### config.mk
export PLATFORM = asap7
export DESIGN_NAME = full_adder_core
export DESIGN_NICKNAME = d
export VERILOG_FILES = /design/src/rtl/full_adder_pkg.sv /design/src/rtl/full_adder_bit.sv /design/src/rtl/full_adder_core.sv
export SDC_FILE = /design/constraint.sdc
export NUM_CORES = 1
export LEC_CHECK = 0
export ABC_CLOCK_PERIOD_IN_PS = 860
export BUFFER_PORTS_ARGS = -buffer_cell BUFx2_ASAP7_75t_R
export CORE_MARGIN = 1
export CORE_UTILIZATION = 53
export CORNER = TC
export CTS_BUF_LIST = BUFx4_ASAP7_75t_R
export DETAILED_ROUTE_END_ITERATION = 6
export GPL_ROUTABILITY_DRIVEN = 0
export HOLD_SLACK_MARGIN = 8.0
export PLACE_DENSITY = 0.89
export SLEW_MARGIN = 30
export SYNTH_ARGS = -nofsm -noshare
export SYNTH_HDL_FRONTEND = slang
export SYNTH_SLANG_ARGS = --single-unit
### constraint.sdc
# times in ps, capacitances in fF
create_clock -name in_clk -period 860 [get_ports in_clk]
set_input_delay 86 -clock in_clk [delete_from_list [all_inputs] [get_ports in_clk]]
set_output_delay 86 -clock in_clk [all_outputs]
set_load 0.5 [all_outputs]
### src/rtl/full_adder_pkg.sv
// full_adder_pkg: shared constants and result type for the registered ripple-carry adder
package full_adder_pkg;
  localparam int FA_DEFAULT_WIDTH = 8;
  localparam int FA_MAX_WIDTH = 64;
  typedef struct packed {
    logic carry;
    logic [FA_MAX_WIDTH-1:0] sum;
  } fa_result_t;
endpackage

### src/rtl/full_adder_bit.sv
// full_adder_bit: combinational 1-bit full-adder cell
// Ports: a, b, cin operand and carry-in bits; s sum bit; cout carry-out bit.
module full_adder_bit (
  input  logic a,
  input  logic b,
  input  logic cin,
  output logic s,
  output logic cout
);
  assign s = a ^ b ^ cin;
  assign cout = (a & b) | (a & cin) | (b & cin);
endmodule

### src/rtl/full_adder_core.sv
// full_adder_core: registered WIDTH-bit ripple-carry adder, {out_carry,out_sum} = in_bit1 + in_bit2 + in_carry
// Ports: in_clk clock; in_rst sync active-high reset; in_valid/in_bit1/in_bit2/in_carry operands;
//        out_valid/out_sum/out_carry registered result one cycle after a valid input.
// Optional: FULL_ADDER_OVF_EN adds out_overflow, the registered two's-complement overflow flag.
module full_adder_core
  import full_adder_pkg::*;
#(
  parameter int WIDTH = FA_DEFAULT_WIDTH
) (
  input  logic             in_clk,
  input  logic             in_rst,
  input  logic             in_valid,
  input  logic [WIDTH-1:0] in_bit1,
  input  logic [WIDTH-1:0] in_bit2,
  input  logic             in_carry,
  output logic             out_valid,
  output logic [WIDTH-1:0] out_sum,
  output logic             out_carry
`ifdef FULL_ADDER_OVF_EN
  ,
  output logic             out_overflow
`endif
);
  logic [WIDTH:0] c;
  logic [WIDTH-1:0] s;
  assign c[0] = in_carry;
  for (genvar i = 0; i < WIDTH; i++) begin : g_bit
    full_adder_bit u_bit (
      .a(in_bit1[i]),
      .b(in_bit2[i]),
      .cin(c[i]),
      .s(s[i]),
      .cout(c[i+1])
    );
  end
  logic valid_d, valid_q, carry_d, carry_q;
  logic [WIDTH-1:0] sum_d, sum_q;
  // Holding through the mux keeps operand X out of the registers when not valid.
  always_comb begin
    valid_d = in_valid;
    sum_d = in_valid ? s : sum_q;
    carry_d = in_valid ? c[WIDTH] : carry_q;
  end
  always_ff @(posedge in_clk) begin
    if (in_rst) begin
      valid_q <= 1'b0;
      sum_q <= '0;
      carry_q <= 1'b0;
    end else begin
      valid_q <= valid_d;
      sum_q <= sum_d;
      carry_q <= carry_d;
    end
  end
  assign out_valid = valid_q;
  assign out_sum = sum_q;
  assign out_carry = carry_q;
`ifdef FULL_ADDER_OVF_EN
  logic ovf_d, ovf_q;
  // For WIDTH=1, c[WIDTH-1] is c[0], i.e. in_carry.
  always_comb begin
    ovf_d = in_valid ? (c[WIDTH] ^ c[WIDTH-1]) : ovf_q;
  end
  always_ff @(posedge in_clk) begin
    if (in_rst) ovf_q <= 1'b0;
    else ovf_q <= ovf_d;
  end
  assign out_overflow = ovf_q;
`endif
endmodule

==> out/results.txt, run 1 <==
dpl cells = 128
Int Pwr = 0.0279 mW
final hold viol count = 0
syn avg cell area = 0.117 sq um
Syn. warnings = 1
first-pass GRT wire length = 234 um
vias in the first global route = 607
# port buffers = 29
antenna-violating nets left = 0
die width = 6.02 um
Post-CTS Setup Bufs = 0
Sum Neg Setup Slack = 0 ps
Clk pwr share = 27.9%
fraction of layout cells with a size suffix above 1 = 47.6%
nets = 133
setup violators final = 0
synth unique cells = 10
Pins Over Slew Limit = 0
Period minus WS final = 422 ps
CTS Root Cell = BUFx4
Sw Ratio = 25.8%
cell taking the most area after synthesis = DFFHQNx1
area growth from synthesis to layout = 33.0%
P per Cell Area = 3300 nW/um^2
Seq cells post-synth = 10
Post-synth top cells = INVx1, DFFHQNx1, AND2x2, FAx1
largest net degree at the start of global routing = 20
status = complete, no violations
RSZ-0062 raised after global routing = false
synth top area cells = DFFHQNx1, FAx1, INVx1
die area = 36.3 sq um
H-tree lvl count = 1
gr usage total = 5.23%
IO Pins = 30
top-count cell post-synth = INVx1
total iterations of the first detailed-routing run = 2
CORE AREA = 14.9 sq um
ant diodes = 0
fin crit share = 49.0%
Slew @ Worst Pin = 77.4 ps
DR WL/cell = 1.03 um
Reg power frac = 43.2%
Clock Tree Buf Depth = 2
Worst-path clk slew = 14 ps
f_max = 2370 MHz
Cell Area, Synth = 8.57 sq um
Initial Utilization = 57.5%
Clock Latency Late Sink = 46 ps
Finished Layout Cells = 131
combinational power share = 28.9%
row count = 14
net count after synthesis = 101
GRT Residual Overflow = 0
worst endpoint required time = 895 ps
IR drop worst, VDD = 0.00126 V
remaining routing DRC violations = 0
Leak = 8.41 nW
utilization after layout = 76.5%
clock sinks = 10
Mapped Cells = 73
Critical Path End Type = flop
post-cts sizing count = 0
Worst Clk Skew = 0 ps
hold buffers post-CTS = 0
min-delay worst type = flop to flop
Critical Path Fanout Max = 1
post-synthesis async set-or-reset flop share = 0%
relative slew slack = 75.8%
Post-Place Cell Area = 11.1 sq um
post-detail-place hpwl = 126 um
fin area = 11.4 sq um
CP startpoint kind = primary input
Crit Path Class = primary input to flop
routed via count = 606
Num CTS Buffers = 3
routed vias/inst = 4.63
top_reg_cell synth = DFFHQNx1
WP data arrival = 457 ps
die height = 6.02 um
MaxCap Viol Count = 0
starting DRC count in detailed routing = 2
Yosys top cell area share = 34.0%
Seq/Total Area, Yosys = 34.0%
final WL = 135 um
Sw Pwr = 0.00968 mW
CTS tree = built
-- per-layer routing --
metal	vias to the layer above	global-route usage, %	wire length (um)
M1	246	-	-
M2	302	9.73	42
M3	39	9.60	64
M4	19	2.77	15
M5	0	3.85	13
M6	0	0	0
M7	-	0	0
-- power by group through the flow --
stage | Combinational (mW) | Sequential, mW | Clock (mW)
floorplan | 0.00807 | 0.0166 | 0
global placement | 0.0108 | 0.0166 | 0
finish | 0.0109 | 0.0162 | 0.0105
global route | 0.0115 | 0.0163 | 0.0110
CTS | 0.0110 | 0.0162 | 0.0105
detailed placement | 0.0110 | 0.0166 | 0
-- sequential cells by signal, indices dropped and copies added, names as in the netlist --
name	cells
out_sum	8
out_carry	1
out_valid	1
-- metrics by stage --
stage                     power [mW]  hold slack (ps)  setup slack [ps]
after floorplan               0.0246             70.4               415
after global placement        0.0274             72.1               389
after detailed placement      0.0276             72.2               380
after CTS                     0.0377             72.6               435
after global routing          0.0387             75.7               420
final                         0.0376             72.6               438
-- final timing paths --
kind,start,end,slack [ps],cells after the start
setup / recovery,in_bit2[0],out_sum[7]$_SDFFE_PP0P_,438,15
hold / removal,out_carry$_SDFFE_PP0P_,out_carry$_SDFFE_PP0P_,73,2
hold reg to reg,out_carry$_SDFFE_PP0P_,out_carry$_SDFFE_PP0P_,73,2
setup reg to reg,out_sum[0]$_SDFFE_PP0P_,out_sum[0]$_SDFFE_PP0P_,756,2
-- final cells by class --
cell class                      count  area, sq um
Clock buffer                        3        0.306
Fill cell                          83         3.50
Inverter                           27         1.18
Multi-Input combinational cell     34         4.07
Sequential cell                    10         2.92
Tap cell                           28        0.816
Timing Repair Buffer               29         2.11
-- critical path, cell delays in order --
cell and delay, ps:
BUFx2 14, INVx1 11, FAx1 25, INVx1 18
FAx1 30, FAx1 34, FAx1 29, INVx1 18
FAx1 30, FAx1 32, FAx1 28, INVx1 18
FAx1 37, AND2x2 25, OA21x2 20
-- logic make-up (layout without fill, tap and decap cells) --
| family | after synthesis | after routing | synth area share, % |
|---|---|---|---|
| flops | 10 | 10 | 34.0 |
| simple gates | 17 | 17 | 17.3 |
| fa+ha+maj | 8 | 8 | 19.0 |
| compound gates | 9 | 9 | 11.1 |
| buf+inv | 29 | 59 | 18.5 |
-- layout by cell type, fill, tap and decap left out, drive strengths merged --
cell and n:
BUF 32, INV 27, DFFHQN 10, AND2 8, FA 8, NOR2 7, OA21 7, NAND2 2
OA211 2
Power figures use the tool's default switching activity.
==> run 2: changes to the inputs <==
ABC_AREA = 1   (was default)
ABC_CLOCK_PERIOD_IN_PS = 430   (was 860)
CORE_UTILIZATION = 51   (was 53)
PLACE_DENSITY = 0.84   (was 0.89)
clock period = 430 ps   (was 860 ps; I/O delays follow)
==> out/results.txt, run 2 <==
top-count cell post-synth = INVx1 (unchanged)
die area = 40.7 sq um (was 36.3 sq um)
Seq/Total Area, Yosys = 29.8% (was 34.0%)
DR WL/cell = 1.05 um (was 1.03 um)
post-cts sizing count = 0 (unchanged)
Critical Path Fanout Max = 1 (unchanged)
nets = 136 (was 133)
H-tree lvl count = 1 (unchanged)
largest net degree at the start of global routing = 13 (was 20)
CP startpoint kind = primary input (unchanged)
post-detail-place hpwl = 132 um (was 126 um)
max FFs per register = 8 (unchanged)
synth unique cells = 11 (was 10)
GRT Residual Overflow = 0 (unchanged)
hold buffers post-CTS = 0 (unchanged)
routed via count = 620 (was 606)
row count = 15 (was 14)
Syn. warnings = 1 (unchanged)
dpl ws = -11.4 ps (was 380 ps)
routed vias/inst = 4.56 (was 4.63)
setup violators final = 0 (unchanged)
worst endpoint required time = 465 ps (was 895 ps)
utilization after layout = 73.3% (was 76.5%)
dpl cells = 133 (was 128)
delay-heaviest family, CP = adder cells (unchanged)
die width = 6.38 um (was 6.02 um)
Finished Layout Cells = 136 (was 131)
IO Pins = 30 (unchanged)
ant diodes = 0 (unchanged)
syn avg cell area = 0.131 sq um (was 0.117 sq um)
Leak = 9.30 nW (was 8.41 nW)
Yosys top cell area share = 29.8% (was 34.0%)
first-pass GRT wire length = 247 um (was 234 um)
die height = 6.38 um (was 6.02 um)
critical-path cell with the highest stage delay = FAx1 (unchanged)
CP most frequent cell = FAx1 (unchanged)
synth top area cells = DFFHQNx1, FAx1, NOR2x2 (was DFFHQNx1, FAx1, INVx1)
total iterations of the first detailed-routing run = 1 (was 2)
net count after synthesis = 103 (was 101)
Pins Over Slew Limit = 0 (unchanged)
WP data arrival = 419 ps (was 457 ps)
# port buffers = 29 (unchanged)
remaining routing DRC violations = 0 (unchanged)
final hold viol count = 0 (unchanged)
crit path cell chain = BUFx2 -> INVx1 -> FAx1 -> INVx1 -> FAx1 -> FAx1 -> FAx1 -> INVx1 -> FAx1 -> FAx1 -> FAx1 -> INVx1 -> FAx1 -> NOR2x1 -> NOR2x2 (was BUFx2 -> INVx1 -> FAx1 -> INVx1 -> FAx1 -> FAx1 -> FAx1 -> INVx1 -> FAx1 -> FAx1 -> FAx1 -> INVx1 -> FAx1 -> AND2x2 -> OA21x2)
Buf+Inv Stages, Crit Path = 5 (unchanged)
Worst Clk Skew = 0 ps (unchanged)
RSZ-0062 raised after global routing = false (unchanged)
post-synthesis async set-or-reset flop share = 0% (unchanged)
final worst slack = 46.5 ps (was 438 ps)
vias in the first global route = 678 (was 607)
f_max = 2610 MHz
fin crit share = 89.2%
min-delay worst type = primary input to flop (was flop to flop)
fraction of layout cells with a size suffix above 1 = 50.9% (was 47.6%)
P per Cell Area = 6350 nW/um^2 (was 3300 nW/um^2)
CTS Root Cell = BUFx4 (unchanged)
CP peak stage delay = 46 ps (was 37 ps)
MaxCap Viol Count = 0 (unchanged)
gr usage total = 5.02% (was 5.23%)
antenna-violating nets left = 0 (unchanged)
Initial Utilization = 56.0% (was 57.5%)
Post-CTS Setup Bufs = 0 (unchanged)
Crit Path Class = primary input to flop (unchanged)
IR drop worst, VDD = 0.00256 V (was 0.00126 V)
Clock Tree Buf Depth = 2 (unchanged)
relative slew slack = 77.5% (was 75.8%)
cell taking the most area after synthesis = DFFHQNx1 (unchanged)
Critical Path End Type = flop (unchanged)
CTS tree = built (unchanged)
CORE AREA = 17.5 sq um (was 14.9 sq um)
clock sinks = 10 (unchanged)
Post-Place Cell Area = 12.5 sq um (was 11.1 sq um)
most frequent cells in the layout = BUFx2, INVx1, INVx4, DFFHQNx1 (was BUFx2, INVx1, DFFHQNx1)
Slew @ Worst Pin = 72.1 ps (was 77.4 ps)
Post-synth top cells = INVx1, DFFHQNx1, INVx4 (was INVx1, DFFHQNx1, AND2x2, FAx1)
fin area = 12.8 sq um (was 11.4 sq um)
Worst-path clk slew = 14 ps (about the same)
status = complete, no violations (unchanged)
Sum Neg Setup Slack = 0 ps (unchanged)
Cell Area, Synth = 9.80 sq um (was 8.57 sq um)
Power, Total = 0.0815 mW (was 0.0376 mW)
Mapped Cells = 75 (was 73)
top_reg_cell synth = DFFHQNx1 (unchanged)
starting DRC count in detailed routing = 0 (was 2)
Clock Latency Late Sink = 47 ps (was 46 ps)
final WL = 143 um (was 135 um)
Num CTS Buffers = 3 (unchanged)
worst hold margin = 14.1 ps (was 72.6 ps)
Period minus WS final = 384 ps
Seq cells post-synth = 10 (unchanged)
area growth from synthesis to layout = 30.9% (was 33.0%)
most common cell after layout, fill and taps aside = BUFx2 (unchanged)
-- run 2: cell types whose count changed in the layout (fill, tap and decap cells not counted), sizes merged --
cell,delta
AND2,-6
INV,+1
NAND2,-2
NOR2,+10
OA21,-7
OA211,-2
OAI21,+9
-- run 2: report_power, final --
group	switching, mW	internal [mW]	leakage, nW
clock	0.00868	0.0125	0.358
combinational	0.0148	0.0125	6.67
sequential	0.00224	0.0308	2.27
total	0.0258	0.0557	9.30
-- run 2: per-layer routing --
| metal | GRT usage (%) | wire [um] | share of wire, % |
|---|---|---|---|
| M2 | 8.62 | 45 | 31 |
| M3 | 8.53 | 64 | 45 |
| M4 | 1.94 | 12 | 8.4 |
| M5 | 6.26 | 20 | 14 |
| M6 | 0 | 0 | 0 |
| M7 | 0 | 0 | 0 |
-- run 2: worst paths after layout --
check,startpoint,endpoint,slack [ps],depth (start not counted)
worst max-delay path,in_bit2[0],out_sum[7]$_SDFFE_PP0P_,46,15
worst min-delay path,in_rst,out_valid$_SDFF_PP0_,14,2
worst max register to register,out_sum[7]$_SDFFE_PP0P_,out_sum[7]$_SDFFE_PP0P_,323,3
worst min register to register,out_sum[1]$_SDFFE_PP0P_,out_sum[1]$_SDFFE_PP0P_,72,3
-- run 2: cell families (layout without fill, tap and decap cells) --
logic type,after synthesis,in the layout,share of synthesized area [%]
buffers and inverters,29,60,19.9
adder cells (fa/ha/maj),8,8,16.7
AND/OR/NAND/NOR,19,19,22.9
flip-flops,10,10,29.8
AO/OA/AOI/OAI,9,9,10.7
-- run 2: area by class of cell --
| type | instances | area, sq um |
|---|---|---|
| Tap cell | 30 | 0.875 |
| Fill cell | 106 | 4.67 |
| Timing Repair Buffer | 29 | 2.11 |
| Clock buffer | 3 | 0.306 |
| Inverter | 28 | 1.69 |
| Sequential cell | 10 | 2.92 |
| Multi-Input combinational cell | 36 | 4.93 |
==> run 3: changes to the inputs <==
BUFFER_PORTS_ARGS = -buffer_cell BUFx4_ASAP7_75t_R   (was -buffer_cell BUFx2_ASAP7_75t_R)
GPL_ROUTABILITY_DRIVEN = default   (was 0)
==> out/results.txt, run 3 (synthesized netlist as in run 2, its figures left out) <==
final WL = 138 um (was 143 um)
Power, Total = 0.0845 mW (was 0.0815 mW)
crit path cell chain = BUFx4 -> INVx1 -> FAx1 -> INVx1 -> FAx1 -> FAx1 -> FAx1 -> INVx1 -> FAx1 -> FAx1 -> FAx1 -> INVx1 -> FAx1 -> NOR2x1 -> NOR2x2 (was BUFx2 -> INVx1 -> FAx1 -> INVx1 -> FAx1 -> FAx1 -> FAx1 -> INVx1 -> FAx1 -> FAx1 -> FAx1 -> INVx1 -> FAx1 -> NOR2x1 -> NOR2x2)
GRT Residual Overflow = 0 (unchanged)
post-detail-place hpwl = 131 um (was 132 um)
Worst-path clk slew = 14 ps (about the same)
routed vias/inst = 4.54 (was 4.56)
H-tree lvl count = 1 (unchanged)
Clock Latency Late Sink = 46 ps (was 47 ps)
vias in the first global route = 668 (was 678)
die height = 6.38 um (unchanged)
Worst R2R End = out_sum[7]$_SDFFE_PP0P_ (unchanged)
total iterations of the first detailed-routing run = 2 (was 1)
Hold Startpoint = in_rst (unchanged)
worst endpoint required time = 465 ps (about the same)
final hold viol count = 0 (unchanged)
WP data arrival = 420 ps (was 419 ps)
P per Cell Area = 6180 nW/um^2 (was 6350 nW/um^2)
area growth from synthesis to layout = 39.6% (was 30.9%)
hold buffers post-CTS = 0 (unchanged)
hold path cells = 2 (unchanged)
relative slew slack = 84.4% (was 77.5%)
Crit Reg-Reg Startpoint = out_sum[7]$_SDFFE_PP0P_ (unchanged)
IO Pins = 30 (unchanged)
Post-CTS Setup Bufs = 0 (unchanged)
DR WL/cell = 1.01 um (was 1.05 um)
fin crit share = 89.5% (was 89.2%)
row count = 15 (unchanged)
Num CTS Buffers = 3 (unchanged)
Leak = 10.9 nW (was 9.30 nW)
delay-heaviest family, CP = adder cells (unchanged)
ant diodes = 0 (unchanged)
R2R Setup Slk = 323 ps (about the same)
routed via count = 617 (was 620)
Crit Path Class = primary input to flop (unchanged)
CTS Root Cell = BUFx4 (unchanged)
CP most frequent cell = FAx1 (unchanged)
post-cts sizing count = 0 (unchanged)
CP peak stage delay = 46 ps (about the same)
critical-path cell with the highest stage delay = FAx1 (unchanged)
Critical Path End Type = flop (unchanged)
remaining routing DRC violations = 0 (unchanged)
MaxCap Viol Count = 0 (unchanged)
CORE AREA = 17.5 sq um (unchanged)
RSZ-0062 raised after global routing = false (unchanged)
first-pass GRT wire length = 257 um (was 247 um)
# port buffers = 29 (unchanged)
fraction of layout cells with a size suffix above 1 = 50.9% (unchanged)
status = complete, no violations (unchanged)
f_max = 2600 MHz (was 2610 MHz)
CP startpoint kind = primary input (unchanged)
IR drop worst, VDD = 0.00196 V (was 0.00256 V)
Initial Utilization = 56.0% (unchanged)
Clock Tree Buf Depth = 2 (unchanged)
Slew @ Worst Pin = 49.9 ps (was 72.1 ps)
most frequent cells in the layout = BUFx4, INVx1, INVx4, DFFHQNx1 (was BUFx2, INVx1, INVx4, DFFHQNx1)
largest net degree at the start of global routing = 13 (unchanged)
GP Congestion = 0.483
Pins Over Slew Limit = 0 (unchanged)
gr usage total = 5.05% (was 5.02%)
die width = 6.38 um (unchanged)
FF-to-FF path depth = 3 (unchanged)
antenna-violating nets left = 0 (unchanged)
max FFs per register = 8 (unchanged)
utilization after layout = 78.2% (was 73.3%)
clock sinks = 10 (unchanged)
Buf+Inv Stages, Crit Path = 5 (unchanged)
hold endpoint = out_valid$_SDFF_PP0_ (unchanged)
Period minus WS final = 385 ps (was 384 ps)
nets = 136 (unchanged)
setup violators final = 0 (unchanged)
starting DRC count in detailed routing = 13 (was 0)
CTS tree = built (unchanged)
most common cell after layout, fill and taps aside = BUFx4 (was BUFx2)
Worst Clk Skew = 0 ps (unchanged)
fillcell total = 102 (was 106)
Critical Path Fanout Max = 1 (unchanged)
die area = 40.7 sq um (unchanged)
min-delay worst type = primary input to flop (unchanged)
run 3: cell count changes in the layout (fill, tap and decap cells not counted):
cell | before | now
BUFx2 | 29 | 0
BUFx4 | 3 | 32
run 3: per-stage QoR:
step                      area (sq um)  setup WS (ps)  hold slack, ps  setup TNS [ps]  instances
final                             13.7           45.0            16.7               0        136
after global routing              13.7           24.6            15.1               0        136
after CTS                         13.7           39.6            16.2               0        136
after detailed placement          13.4          -15.3            67.3           -15.3        133
after global placement            13.4          -7.71            67.0           -7.71        133
after floorplan                   9.80           26.7            40.4               0         75
run 3: cell type report:
cell class	instances	area, sq um	share of cell area (%)
inverter	28	1.69	12.4
multi-input combinational	36	4.93	36.0
clock buffer	3	0.306	2.24
timing repair buffer	29	2.96	21.6
tap	30	0.875	6.40
sequential	10	2.92	21.3
run 3: power by group:
group	leakage (nW)	internal (mW)	switching (mW)
logic	8.28	0.0157	0.0147
clock network	0.358	0.0125	0.00863
registers	2.27	0.0308	0.00224
total	10.9	0.0590	0.0255
run 3: worst max-delay path by stage:
stage / from / end / slack, ps / cells after the start
floorplan: in_bit2[0] / out_sum[7]$_SDFFE_PP0P_ / 27 / 14
global placement: in_bit2[0] / out_sum[7]$_SDFFE_PP0P_ / -8 / 15
detailed placement: in_bit2[0] / out_sum[7]$_SDFFE_PP0P_ / -15 / 15
CTS: in_bit2[0] / out_sum[7]$_SDFFE_PP0P_ / 40 / 15
global route: in_bit2[0] / out_sum[7]$_SDFFE_PP0P_ / 25 / 15
finish: in_bit2[0] / out_sum[7]$_SDFFE_PP0P_ / 45 / 15
run 3: per-layer routing:
metal	track usage [%]	wire, um	vias up
M7	0	0	-
M6	0	0	0
M5	4.80	16	0
M4	2.45	14	20
M3	9.31	65	38
M2	8.70	41	308
M1	-	-	251
run 3: worst register-to-register path, stage by stage, from the launching register on:
cell and delay (ps):
DFFHQNx1 59, INVx4 12, OAI21x1 14, NOR2x2 11
